### src/rtl/lsu_pipelined.sv
// Generic FIFO: registered push, combinational head read; occupancy exported for flow control.
// Zero-latency read of the head entry; caller must not push when full or pop when empty.
module fifo #(
   parameter int WIDTH = 8,
   parameter int DEPTH = 2
) (
   input  logic                           clk_i,
   input  logic                           rst_ni,
   input  logic                           push_vld,
   input  logic [WIDTH-1:0]               push_dat,
   input  logic                           pop_vld,
   output logic [WIDTH-1:0]               pop_dat,
   output logic [$clog2(DEPTH+1)-1:0]     cnt
);
   localparam int PW = (DEPTH > 1) ? $clog2(DEPTH) : 1;
   localparam int CW = $clog2(DEPTH+1);

   logic [WIDTH-1:0] mem [DEPTH];
   logic [PW-1:0]    wr_ptr;
   logic [PW-1:0]    rd_ptr;

   always_ff @(posedge clk_i or negedge rst_ni) begin
      if (!rst_ni) begin
         wr_ptr <= '0;
         rd_ptr <= '0;
         cnt    <= '0;
      end else begin
         if (push_vld) wr_ptr <= (wr_ptr == PW'(DEPTH-1)) ? '0 : wr_ptr + PW'(1);
         if (pop_vld)  rd_ptr <= (rd_ptr == PW'(DEPTH-1)) ? '0 : rd_ptr + PW'(1);
         case ({push_vld, pop_vld})
            2'b10:   cnt <= cnt + CW'(1);
            2'b01:   cnt <= cnt - CW'(1);
            default: cnt <= cnt;
         endcase
      end
   end

   always_ff @(posedge clk_i) begin
      if (push_vld) mem[wr_ptr] <= push_dat;
   end

   assign pop_dat = mem[rd_ptr];
endmodule

// Pipelined load/store unit: EA, byte enables, lane-replicated store data, in-order outstanding bus accesses.
// Responses/errors are registered (1 cycle after bus rvalid / acceptance); requests stall while MAX_OUTSTANDING are in flight.
module lsu_pipelined #(
   parameter int DATA_WIDTH      = 32,
   parameter int ADDR_WIDTH      = 32,
   parameter int MAX_OUTSTANDING = 2
) (
   input  logic                    clk_i,
   input  logic                    rst_ni,
   input  logic                    lsu_req_valid_i,
   output logic                    lsu_req_ready_o,
   input  logic                    lsu_we_i,
   input  logic [1:0]              lsu_type_i,
   input  logic                    lsu_sign_ext_i,
   input  logic [ADDR_WIDTH-1:0]   lsu_operand_a_i,
   input  logic [ADDR_WIDTH-1:0]   lsu_operand_b_i,
   input  logic [DATA_WIDTH-1:0]   lsu_wdata_i,
   output logic                    lsu_rvalid_o,
   output logic [DATA_WIDTH-1:0]   lsu_rdata_o,
   output logic                    lsu_err_o,
   output logic                    data_req_o,
   input  logic                    data_gnt_i,
   input  logic                    data_rvalid_i,
   output logic [ADDR_WIDTH-1:0]   data_addr_o,
   output logic                    data_we_o,
   output logic [DATA_WIDTH/8-1:0] data_be_o,
   output logic [DATA_WIDTH-1:0]   data_wdata_o,
   input  logic [DATA_WIDTH-1:0]   data_rdata_i
);
   localparam int BEW = DATA_WIDTH / 8;
   localparam int OFF = $clog2(BEW);
   localparam int CW  = $clog2(MAX_OUTSTANDING + 1);

   typedef struct packed {
      logic           we;
      logic [1:0]     typ;
      logic           sign;
      logic [OFF-1:0] off;
   } meta_t;

   logic [ADDR_WIDTH-1:0] ea;
   logic [OFF-1:0]        off;
   logic                  illegal;
   logic                  issue_ok;
   logic                  push;
   logic                  pop;
   logic [CW-1:0]         cnt;
   meta_t                 push_meta;
   meta_t                 head;
   logic [BEW-1:0]        be;
   logic [DATA_WIDTH-1:0] wdata;
   logic [DATA_WIDTH-1:0] shifted;
   logic [DATA_WIDTH-1:0] mask;
   logic                  msb;
   logic [DATA_WIDTH-1:0] load_data;
   logic                  rvalid_q;
   logic [DATA_WIDTH-1:0] rdata_q;
   logic                  err_q;

   assign ea  = lsu_operand_a_i + lsu_operand_b_i;
   assign off = ea[OFF-1:0];

   always_comb begin
      illegal = 1'b0;
      case (lsu_type_i)
         2'b01:   illegal = ea[0];
         2'b10:   illegal = |ea[1:0];
         2'b11:   illegal = (DATA_WIDTH == 32) ? 1'b1 : |ea[2:0];
         default: illegal = 1'b0;
      endcase
   end

   // Gate on the pre-pop count so a same-cycle response never lets a full FIFO overflow.
   assign issue_ok        = (cnt < CW'(MAX_OUTSTANDING));
   assign data_req_o      = lsu_req_valid_i && !illegal && issue_ok;
   assign lsu_req_ready_o = lsu_req_valid_i && (illegal || (issue_ok && data_gnt_i));
   assign push            = data_req_o && data_gnt_i;
   assign pop             = data_rvalid_i && (cnt != '0);

   always_comb begin
      be    = '1;
      wdata = lsu_wdata_i;
      case (lsu_type_i)
         2'b00: begin
            be    = BEW'(1) << off;
            wdata = {(DATA_WIDTH/8){lsu_wdata_i[7:0]}};
         end
         2'b01: begin
            be    = BEW'(3) << off;
            wdata = {(DATA_WIDTH/16){lsu_wdata_i[15:0]}};
         end
         2'b10: begin
            be    = BEW'(4'hF) << off;
            wdata = {(DATA_WIDTH/32){lsu_wdata_i[31:0]}};
         end
         default: begin
            be    = '1;
            wdata = lsu_wdata_i;
         end
      endcase
   end

   assign data_addr_o  = data_req_o ? (ea & ~ADDR_WIDTH'(BEW-1)) : '0;
   assign data_we_o    = data_req_o & lsu_we_i;
   assign data_be_o    = data_req_o ? be : '0;
   assign data_wdata_o = data_req_o ? wdata : '0;

   assign push_meta = '{we: lsu_we_i, typ: lsu_type_i, sign: lsu_sign_ext_i, off: off};

   fifo #(
      .WIDTH ($bits(meta_t)),
      .DEPTH (MAX_OUTSTANDING)
   ) u_meta_fifo (
      .clk_i    (clk_i),
      .rst_ni   (rst_ni),
      .push_vld (push),
      .push_dat (push_meta),
      .pop_vld  (pop),
      .pop_dat  (head),
      .cnt      (cnt)
   );

   // Extension by masking keeps every access size legal for both bus widths.
   always_comb begin
      shifted = data_rdata_i >> {head.off, 3'b000};
      mask    = '1;
      msb     = shifted[DATA_WIDTH-1];
      case (head.typ)
         2'b00: begin
            mask = DATA_WIDTH'(8'hFF);
            msb  = shifted[7];
         end
         2'b01: begin
            mask = DATA_WIDTH'(16'hFFFF);
            msb  = shifted[15];
         end
         2'b10: begin
            mask = DATA_WIDTH'(32'hFFFF_FFFF);
            msb  = shifted[31];
         end
         default: begin
            mask = '1;
            msb  = shifted[DATA_WIDTH-1];
         end
      endcase
      load_data = (shifted & mask) | ((head.sign && msb) ? ~mask : '0);
      if (head.we) load_data = '0;
   end

   always_ff @(posedge clk_i or negedge rst_ni) begin
      if (!rst_ni) begin
         rvalid_q <= 1'b0;
         rdata_q  <= '0;
         err_q    <= 1'b0;
      end else begin
         rvalid_q <= pop;
         rdata_q  <= pop ? load_data : '0;
         err_q    <= lsu_req_valid_i && illegal;
      end
   end

   assign lsu_rvalid_o = rvalid_q;
   assign lsu_rdata_o  = rdata_q;
   assign lsu_err_o    = err_q;
endmodule

### config.mk
export PLATFORM = ihp-sg13g2
export DESIGN_NAME = lsu_pipelined
export DESIGN_NICKNAME = d
export VERILOG_FILES = /design/src/rtl/lsu_pipelined.sv
export SDC_FILE = /design/constraint.sdc
export NUM_CORES = 1
export LEC_CHECK = 0
export BUFFER_PORTS_ARGS = -buffer_cell sg13g2_buf_4
export CORE_UTILIZATION = 51
export DETAILED_ROUTE_END_ITERATION = 6
export PLACE_DENSITY_LB_ADDON = 0.15
export SETUP_SLACK_MARGIN = 0.05
export SYNTH_ARGS = -nofsm -noshare
export SYNTH_HDL_FRONTEND = slang
export SYNTH_SLANG_ARGS = --single-unit
### constraint.sdc
create_clock -name clk_i -period 2.8 [get_ports clk_i]
set_clock_uncertainty 0.15 [all_clocks]
set_input_delay 0.42 -clock clk_i [delete_from_list [all_inputs] [get_ports clk_i]]
set_output_delay 0.42 -clock clk_i [all_outputs]
set_load 0.1 [all_outputs]
; Yosys cells after proc, flatten, opt, wreduce, memory -nomap -nowiden
; Memories as Yosys holds them, arrays and structs flattened.
; Index checks and enable logic that the tools add are counted.
[classes]
magnitude_cmp = 1
mux = 16
eq_ne = 6
add_sub_neg = 5
shifts = 4
n_reduce_logical = 15
bitwise = 4
[ops]
columns = op, count
row1 = $mux W32, 5
row2 = $pmux W32 S2, 2
row3 = $add A32 B32 Y32, 1
row4 = $and A32 B32 Y32, 1
row5 = $not A32 Y32, 1
row6 = $or A32 B32 Y32, 1
row7 = $shr A32 B5 Y32, 1
row8 = $pmux W4 S3, 1
row9 = $logic_and A1 B1 Y1, 8
row10 = $eq A2 B1 Y1 const B, 3
row11 = $eq A2 B2 Y1 const B, 3
row12 = $logic_not A2 Y1, 2
row13 = $mux W1, 4
row14 = $mux W4, 1
row15 = $pmux W2 S2, 1
row16 = $reduce_bool A2 Y1, 2
row17 = $shl A1 B2 Y4 const A, 1
row18 = $shl A2 B2 Y4 const A, 1
row19 = $shl A4 B2 Y4 const A, 1
row20 = $pmux W1 S3, 1
row21 = $add A1 B1 Y1 const B, 2
row22 = $add A2 B1 Y2 const B, 1
row23 = $lt A2 B2 Y1 const B, 1
row24 = $pmux W1 S2, 1
row25 = other kinds (5), 5
[totals]
inputBits = 137
regBits = 38
mem_count = 1
ramBits = 12
[mem_list]
columns = memory, depth, word_bits, rd, rd_clocked_by_memory_dff, write_ports, line
row1 = u_meta_fifo.mem, 2, 6, 1, 0, 1, 18  ; logic [WIDTH-1:0] mem [DEPTH];

; Logic depth before layout (Yosys ltp)
; Gate-level depths: netlist of the first run.
[logic_depth]
depth_word = 9
ltp_mapped = 14

; Hierarchy
; A second synthesis of the first run with hierarchy kept.
[unflattened]
cells_unflattened = 648
hier_area_um2 = 8329.4
[modules_own_cells]
columns = module, area_per_inst_um2, n_inst, cells_per_inst, seq_area_each_um2
row1 = lsu_pipelined, 7075.7, 1, 602, 1665.6
row2 = fifo, 1253.8, 1, 46, 783.8

; Worst setup path before layout of the first run
; No wires, ideal clock.
[synth_path]
path_kind = input to output
start = input lsu_operand_b_i[0]
end = output data_addr_o[31]
n_path_buf = 2
path_stages = 14
arrival_time_ns = 2.818
t_required_ns = 2.230
slack_ns = -0.588
path_cell_list = buf_8 -> a22oi_1 -> o21ai_1 -> a221oi_1 -> or4_1 -> and3_1 -> buf_4 -> a221oi_1 -> nor3_2 -> nor3_2 -> nor4_1 -> nor4_2 -> a21o_1 -> nand4_1
[synth_via]
elab_chain_len = 7
[synth_lines]
columns = element, line
row1 = from (decl), 60  ; input logic [ADDR_WIDTH-1:0] lsu_operand_b_i,
row2 = $add A32 B32 Y32 (*), 104  ; assign ea = lsu_operand_a_i + lsu_operand_b_i;
row3 = $reduce_or A2 Y1, 111  ; 2'b10: illegal = |ea[1:0];
row4 = $pmux W1 S3, 109  ; case (lsu_type_i)
row5 = $logic_not A1 Y1, 119  ; assign data_req_o = lsu_req_valid_i && !illegal && issue_ok;
row6 = $logic_and A1 B1 Y1 (2 in series), 119
row7 = $mux W32 (*), 147  ; assign data_addr_o = data_req_o ? (ea & ~ADDR_WIDTH'(BEW-1)) : '0;
row8 = to (decl), 68  ; output logic [ADDR_WIDTH-1:0] data_addr_o,
; Every way passes the cells marked *; elsewhere a longest branch is shown, timed or not.

; Worst setup path in the final report of the first run
[layout_path]
start = input lsu_operand_b_i[13]
end = output data_addr_o[31]
[layout_via]
elab_chain_len = 2
[layout_lines]
columns = element, line
row1 = $add A32 B32 Y32, 104
row2 = $mux W32, 147
; Every way passes these cells.

==> results of run 1 <==
[metal layers]
| layer | vias up | part of all wire (%) |
|---|---|---|
| Metal3 | 286 | 36 |
| Metal2 | 2757 | 57 |
| Metal4 | 0 | 7.4 |
| Metal1 | 3010 | - |
| Metal5 | - | 0 |
[cell usage after synthesis, types with 13 or more instances]
cell	count	area, sq um
nand2_1	77	559
xor2_1	19	276
and2_1	21	191
a21oi_1	84	762
dfrbpq_1	50	2450
a22oi_1	13	141
nor2b_1	18	163
or2_1	15	136
a21o_1	16	203
nand3_1	18	163
buf_1	37	269
mux2_1	39	708
o21ai_1	45	408
xnor2_1	43	624
inv_1	25	136
nor2_1	94	682
[stage by stage]
stage | cells | power [mW] | area (sq um)
3_3_place_gp | 969 | 3.63 | 12500
4_1_cts | 1020 | 4.01 | 13200
3_5_place_dp | 969 | 3.69 | 12500
6_report | 1025 | 4.05 | 13400
2_1_floorplan | 690 | 3.03 | 8820
5_1_grt | 1025 | 4.24 | 13400
[power breakdown]
| part | total, mW | internal, mW | switching (mW) |
|---|---|---|---|
| Combinational | 2.41 | 0.884 | 1.53 |
| Clock | 0.276 | 0.125 | 0.151 |
| Sequential | 1.37 | 1.29 | 0.0719 |
[worst max-delay path, stage by stage]
cell and delay [ns]:
buf_16 0.05, xor2_1 0.13, nor2b_2 0.16, nand3_1 0.12, or4_1 0.29, buf_1 0.10
nand4_1 0.05, nand4_1 0.17, a221oi_1 0.19, nand2b_2 0.15, nor4_2 0.05, nor4_2 0.19
a21o_1 0.12, nand4_1 0.13, buf_8 0.15
[registers in the layout, indices dropped and copies added (netlist names)]
name	flops
lsu_err_o	1
lsu_rdata_o	32
lsu_rvalid_o	1
u_meta_fifo.cnt	2
u_meta_fifo.mem	12
u_meta_fifo.rd_ptr	1
u_meta_fifo.wr_ptr	1
[kinds of logic after synthesis]
| group | Yosys count | share of synthesized area, % |
|---|---|---|
| other | 2 | 0.167 |
| flip-flops | 50 | 28.2 |
| multiplexers | 39 | 8.15 |
| AO/OA/AOI/OAI | 167 | 18.9 |
| buffers and inverters | 72 | 6.73 |
| AND/OR/NAND/NOR | 286 | 27.5 |
| XOR/XNOR | 62 | 10.4 |
[worst max-delay path by stage]
stage,depth (start not counted),endpoint,slack (ns),startpoint
finish,15,data_addr_o[31],-0.25,lsu_operand_b_i[13]
global route,15,data_addr_o[31],-0.33,lsu_operand_b_i[13]
CTS,14,data_addr_o[31],-0.11,lsu_operand_a_i[0]
detailed placement,14,data_addr_o[31],-0.16,lsu_operand_a_i[13]
global placement,14,data_addr_o[31],-0.07,lsu_operand_b_i[0]
floorplan,14,data_addr_o[31],-0.56,lsu_operand_b_i[0]
[final cells by class]
type	count	area share, %
Clock buffer	9	0.974
Clock inverter	6	0.243
Timing Repair Buffer	367	35.6
Inverter	25	1.11
Sequential cell	50	18.3
Tie cell	14	0.757
Multi-Input combinational cell	554	43.0
[what timing repair did]
item,4_1_cts,5_1_grt
pin swaps,31,41
endpoints found under the setup margin,8,13
setup buffers,38,17
gates resized for setup,38,27
hold buffers,0,0
==> impl_metrics.csv, run 1 <==
group,metric,value,unit
run_status,status,"finished with violations",
run_status,violations,"setup timing",
final_layout,layout-drive-gt1-share,29.6,%
global_route,grt_first_pass_wirelength,39.5,mm
global_route,metal3_usage,15.7,%
setup_path,regToRegSetupSlack,0.61,ns
timing,hold_viol_final,0,
synth,synth_cell_types,33,
routing,viasPerCell,5.91,
routing,wl_metal4,1.97,mm
synth,yosys_warnings,1,
timing,setup_ws,-0.245,ns
final_layout,final_common_cell,"buf_4",
setup_path,cp-start-kind,"input port",
timing,slew_violations,0,
run,cap_violations,0,
clock_network,htree_num_levels,3,
final_layout,regArea,2450,sq um
placement,pre_cts_ws,-0.161,ns
timing,timing.fmax,328,MHz
global_route,grt.metal4_usage,0.624,%
global_route,metal2_usage,36.5,%
routing,post_drt_wl_per_cell,25.9,um
synth,synth-seq-area-share,28.2,%
global_route,busiest_layer,"Metal2",
synth,synthCells,678,
routing,dr_wl_metal3,9.48,mm
setup_path,path_class,"in -> out",
worst_hold_path,holdPathEnd,"u_meta_fifo.wr_ptr",
clock_network,cts_made_buffers,9,
die,taps,0,
final_layout,final_core_util,80.3,%
setup_path,cp.arrival,2.48,ns
die,start_util,52.0,%
placement,numPortBuffers,239,
routing,vias,6053,
final_layout,multi_input_area,5770,sq um
global_route,grt_max_degree,9,
worst_hold_path,worstHoldStart,"u_meta_fifo.wr_ptr",
timing,finalSetupTns,-1.11,ns
clock_network,insertion_delay,0.23,ns
power,power_density,302,nW/um^2
placement,gp_congestion,0.583,
routing,drt-metal2-wl,15.1,mm
synth,syn_area,8690,sq um
timing,min_period_over_period,109,%
synth,synth-main-ff-cell,"dfrbpq_1",
routing,drc,0,
die,fp.dieW,166,um
die,row_count,34,
synth,syn_area_per_cell,12.8,sq um
die,die_h,166,um
clock_network,clock_sinks,50,
setup_path,r2r_cells,10,
clock_network,cts_tree,"built",
timing,worst_pin_slew,0.382,ns
clock_network,clkTransAtPathRegs,0.05,ns
final_layout,final.fill_count,708,
setup_path,cp_max_fo,3,
die,io_pins,242,
synth,synth_seq_cells,50,
routing,wl,26.6,mm
global_route,antenna_found_initial,0,
routing,first_iter_violations,477,
power,peakVddDrop,5.15,mV
global_route,first_global_vias,5741,
final_layout,final_nets,1158,
final_layout,area_delta_synth_final,54.5,%
routing,firstDrtPassIters,5,
timing,slew_headroom,84.8,%
setup_path,required,2.23,ns
die,die_area,27400,sq um
timing,drv_fanout,0,
clock_network,cts_buffer_depth,2,
timing,finalSetupViolations,7,
timing,whs,0.162,ns
power,p_leak,332,nW
clock_network,clock-root-buffer,"buf_4",
setup_path,regToRegStartpoint,"u_meta_fifo.rd_ptr",
setup_path,end_kind,"output port",
final_layout,final_cell_mix,"buf_4, buf_1, nor2_1",
final_layout,n_antenna_cell,0,
die,core_area,16700,sq um
worst_hold_path,hold_depth,1,
timing,period_needed,3.05,ns
worst_hold_path,hold_class,"reg -> reg",
global_route,overflow,0,
global_route,grt_usage,12.6,%
timing,rsz0062_at_grt,"true",
setup_path,reg2reg_to,"lsu_rdata_o[29]",
placement,dp_hpwl,21.1,mm
routing,ant_nets,0,
No activity file was read; power rests on OpenSTA's default activity.
==> inputs of run 2 (changes only) <==
CORE_ASPECT_RATIO = 0.8   (was default)
==> impl_metrics.csv, run 2 (synthesis results as in run 1) <==
group,metric,value,unit
final_layout,final_cell_mix,"buf_4, buf_1, a21oi_1",
die,row_count,30,
final_layout,largest_register_ffs,32,
power,peakVddDrop,6.06,mV
setup_path,path_class,"in -> out",
timing,period_needed,3.02,ns
power,switchingPower,1.81,mW
clock_network,cts_buffer_depth,2,
placement,pre_cts_ws,-0.155,ns
placement,numPortBuffers,239,
die,core_area,16500,sq um
power,swShare,42.7,%
clock_network,cts_tree,"built",
power,p_int,2.44,mW
timing,timing.fmax,331,MHz
power,power_density,309,nW/um^2
final_layout,layout-drive-gt1-share,27.8,%
clock_network,insertion_delay,0.17,ns
global_route,first_global_vias,6211,
power,p_leak,310,nW
routing,firstDrtPassIters,4,
final_layout,area_delta_synth_final,58.4,%
clock_network,cts_made_buffers,9,
die,die_h,152,um
routing,top_layer,"Metal5",
clock_network,htree_num_levels,3,
final_layout,final_common_cell,"buf_4",
setup_path,cp.arrival,2.45,ns
timing,worst_pin_slew,0.416,ns
global_route,overflow,0,
routing,dr_wl_metal3,10.5,mm
routing,vias,6436,
timing,slew_violations,0,
setup_path,slowest_delay,0.25,ns
routing,drt-metal2-wl,15.3,mm
die,taps,0,
timing,finalSetupViolations,8,
setup_path,critPathSlowestCell,"or4_1",
run_status,status,"finished with violations",
power,clkPwrFrac,9.9,%
final_layout,n_antenna_cell,0,
timing,hold_viol_final,0,
timing,min_period_over_period,108,%
setup_path,cp-start-kind,"input port",
routing,post_drt_wl_per_cell,26.7,um
placement,dp_hpwl,21.8,mm
global_route,grt_max_degree,9,
clock_network,clock_sinks,50,
clock_network,clkTransAtPathRegs,0.03,ns
setup_path,cp_max_fo,4,
setup_path,path_cells,"buf_16, a22oi_1, buf_1, o21ai_1, a221oi_1, buf_2, or4_1, and3_2, a221oi_1, nor3_2, nor3_2, nor4_2, nor4_2, a21o_1, nand4_1, buf_8",
routing,first_iter_violations,544,
global_route,grt_usage,13.4,%
global_route,antenna_found_initial,0,
routing,wl_metal4,2.71,mm
timing,rsz0062_at_grt,"true",
clock_network,clock-root-buffer,"buf_8",
worst_hold_path,hold_class,"reg -> reg",
timing,setup_ws,-0.220,ns
global_route,grt_first_pass_wirelength,43.1,mm
timing,slew_headroom,83.4,%
die,die_area,27400,sq um
power,comb_power_share,57.8,%
setup_path,end_kind,"output port",
final_layout,final_core_util,83.4,%
routing,drc,0,
die,start_util,52.7,%
run_status,violations,"setup timing",
routing,viasPerCell,6.01,
routing,ant_nets,0,
setup_path,required,2.23,ns
die,fp.dieW,181,um
power,finalPower,4.25,mW
final_layout,final_nets,1203,
routing,wl,28.6,mm
power,seq_power_share,32.3,%
die,io_pins,242,
placement,gp_congestion,0.569,
timing,drv_fanout,0,
run,cap_violations,0,
==> run 2: per-stage QoR <==
step	setup TNS (ns)	instances	cell area, sq um	hold slack, ns
after floorplan	-0.618	690	8820	0.120
after global placement	-0.157	994	12700	0.138
after detailed placement	-0.528	994	12700	0.150
after CTS	-0.348	1067	13600	0.160
after global routing	-2.71	1070	13800	0.180
final	-1.44	1070	13800	0.153
==> run 2: final timing paths <==
path / slack [ns] / start / cells past startpoint / end
hold reg to reg: 0.15 / u_meta_fifo.wr_ptr / 1 / u_meta_fifo.wr_ptr
setup reg to reg: 0.62 / u_meta_fifo.rd_ptr / 11 / lsu_rdata_o[29]
max in group asynchronous: 1.69 / rst_ni / 3 / lsu_rdata_o[30]
hold / removal: 0.15 / u_meta_fifo.wr_ptr / 1 / u_meta_fifo.wr_ptr
min in group asynchronous: 0.28 / rst_ni / 1 / lsu_rdata_o[23]
setup / recovery: -0.22 / lsu_operand_b_i[0] / 16 / data_addr_o[31]
==> run 2: worst max-delay path, delay by kind of cell <==
family,cells,cell delay [ns]
and+or+nand+nor,7,1.00
AOI/OAI and AO/OA,5,0.64
buffers and inverters,4,0.40
==> run 2: power by group through the flow <==
stage / combinational, mW / sequential [mW] / clock (mW)
4_1_cts: 2.40 / 1.38 / 0.427
6_report: 2.46 / 1.37 / 0.419
3_3_place_gp: 2.26 / 1.37 / 0
2_1_floorplan: 1.24 / 1.79 / 0
3_5_place_dp: 2.32 / 1.38 / 0
5_1_grt: 2.60 / 1.39 / 0.454
==> run 2: area by class of cell <==
class,instances,area (sq um)
sequential,50,2450
inverter,25,136
clock buffer,9,212
timing repair buffer,412,5050
tie,14,102
fill,641,2740
multi-input combinational,554,5770
clock inverter,6,32.7
==> run 2: repair_timing <==
action                                  in CTS  in global routing
setup buffers                               58                 23
hold buffers                                 0                  0
pin swaps                                   13                 28
resized for setup                           28                 24
endpoints found under the setup margin       8                 28
endpoints found under the hold margin        0                  0
gates cloned                                 0                  0
==> run 2: routing by layer <==
metal	global-route usage, %	vias up
Metal5	0	-
Metal4	1.96	3
Metal3	17.3	407
Metal2	37.2	2930
Metal1	-	3096
==> inputs of run 3 (changes only) <==
CORE_MARGIN = 18   (was default)
PLACE_DENSITY = 0.89   (was default)
PLACE_DENSITY_LB_ADDON = default   (was 0.15)
REMOVE_ABC_BUFFERS = 1   (was default)
==> impl_metrics.csv, run 3 (synthesis results as in run 1) <==
group,metric,value,unit
power,finalPower,4.30,mW
power,comb_power_share,58.0,%
timing,setup_ws,-0.219,ns
timing,hold_viol_final,0,
clock_network,insertion_delay,0.17,ns
global_route,metal3_usage,21.3,%
timing,period_needed,3.02,ns
power,p_leak,321,nW
timing,slew_headroom,82.9,%
timing,rsz0062_at_grt,"true",
clock_network,clock-root-buffer,"buf_8",
power,swShare,43.4,%
global_route,grt_usage,13.7,%
final_layout,area_delta_synth_final,58.3,%
run_status,violations,"setup timing",
run_status,status,"finished with violations",
power,p_int,2.43,mW
setup_path,cp_max_fo,3,
placement,dp_hpwl,23.9,mm
routing,firstDrtPassIters,5,
final_layout,final_common_cell,"buf_4",
routing,wl_metal4,2.88,mm
clock_network,clock_sinks,50,
final_layout,layout-drive-gt1-share,27.4,%
die,row_count,30,
routing,drc,0,
clock_network,cts_tree,"built",
die,fp.dieW,182,um
final_layout,fin_cells,1065,
placement,gp_congestion,0.640,
timing,finalSetupViolations,9,
setup_path,path_class,"in -> out",
setup_path,end_kind,"output port",
die,start_util,52.7,%
final_layout,final_cell_mix,"buf_4, buf_1, nor2_1",
global_route,antenna_found_initial,0,
power,clkPwrFrac,9.8,%
global_route,grt.metal4_usage,0.390,%
placement,numPortBuffers,239,
timing,drv_fanout,0,
timing,min_period_over_period,108,%
die,die_area,27800,sq um
worst_hold_path,hold_class,"reg -> reg",
clock_network,hold_buffers,0,
timing,finalSetupTns,-1.04,ns
final_layout,largest_register_ffs,32,
clock_network,cts_buffer_depth,2,
run,cap_violations,0,
routing,wl,31.4,mm
clock_network,htree_num_levels,3,
global_route,grt_first_pass_wirelength,43.7,mm
die,die_h,153,um
clock_network,clkTransAtPathRegs,0.03,ns
power,switchingPower,1.87,mW
routing,viasPerCell,6.20,
timing,worst_pin_slew,0.428,ns
setup_path,required,2.23,ns
power,power_density,313,nW/um^2
power,peakVddDrop,6.05,mV
routing,ant_nets,0,
die,core_area,16500,sq um
setup_path,cp-start-kind,"input port",
routing,first_iter_violations,578,
global_route,busiest_layer,"Metal2",
timing,whs,0.157,ns
routing,vias,6600,
setup_path,cp.arrival,2.45,ns
clock_network,cts_made_buffers,9,
global_route,first_global_vias,6136,
power,seq_power_share,32.2,%
final_layout,n_antenna_cell,0,
routing,dr_wl_metal3,13.4,mm
die,io_pins,242,
global_route,metal2_usage,34.7,%
placement,dp_cells,1001,
timing,timing.fmax,331,MHz
timing,slew_violations,0,
final_layout,final_nets,1198,
global_route,grt_max_degree,9,
routing,drt-metal2-wl,15.1,mm
die,taps,0,
global_route,overflow,0,
routing,post_drt_wl_per_cell,29.5,um
[run 3: cell types whose count changed in the layout (fill, tap and decap cells not counted), sizes merged]
| cell | change |
|---|---|
| buf | -5 |
[run 3: metal layers]
layer | vias to the layer above | share of wire [%]
Metal5 | - | 0.18
Metal4 | 6 | 9.2
Metal3 | 435 | 43
Metal2 | 3078 | 48
Metal1 | 3081 | -
[run 3: final cells by class]
| class | instances | area (sq um) |
|---|---|---|
| tie cells | 14 | 102 |
| clock buffers | 9 | 212 |
| inverters | 25 | 136 |
| clock inverters | 6 | 32.7 |
| fillers | 598 | 2740 |
| multi-input cells | 554 | 5740 |
| repair buffers | 407 | 5070 |
| flip-flops and latches | 50 | 2450 |
[run 3: repair_timing]
item / in CTS / in global routing
resized for setup: 28 / 34
pin swaps: 13 / 37
setup buffers: 25 / 28
endpoints found under the setup margin: 8 / 25
[run 3: power groups by stage]
stage | clock (mW) | combinational (mW) | sequential (mW)
after floorplan | 0 | 1.17 | 1.80
after global placement | 0 | 2.27 | 1.38
after detailed placement | 0 | 2.34 | 1.39
after CTS | 0.422 | 2.40 | 1.38
after global routing | 0.449 | 2.61 | 1.40
final | 0.423 | 2.49 | 1.38
[run 3: through the flow]
stage	setup WS, ns	utilization (%)	instance area [sq um]
floorplan	-1.45	-	8320
global placement	-0.0877	76.9	12700
detailed placement	-0.161	76.9	12700
CTS	-0.104	80.7	13300
global route	-0.345	83.4	13700
finish	-0.219	83.4	13700
[run 3: worst paths after layout]
check | slack, ns | from | to | cells after the start
hold reg to reg | 0.16 | u_meta_fifo.wr_ptr | u_meta_fifo.wr_ptr | 1
max in group asynchronous | 1.68 | rst_ni | lsu_rdata_o[8] | 3
hold / removal | 0.16 | u_meta_fifo.wr_ptr | u_meta_fifo.wr_ptr | 1
setup / recovery | -0.22 | lsu_operand_b_i[8] | data_addr_o[30] | 18
setup reg to reg | 0.68 | u_meta_fifo.rd_ptr | lsu_rdata_o[25] | 10
min in group asynchronous | 0.29 | rst_ni | lsu_rdata_o[18] | 1
[run 3: worst max-delay path: stages]
cell and delay [ns]:
buf_8 0.05, buf_1 0.11, nand3_1 0.11, nor2b_2 0.11
o21ai_1 0.14, o21ai_1 0.15, buf_1 0.10, nand4_1 0.05
nand4_1 0.15, a221oi_1 0.18, nand2b_2 0.14, nor4_2 0.05
nor4_2 0.15, buf_2 0.14, buf_1 0.09, xnor2_1 0.09
nor2_2 0.10, buf_8 0.13
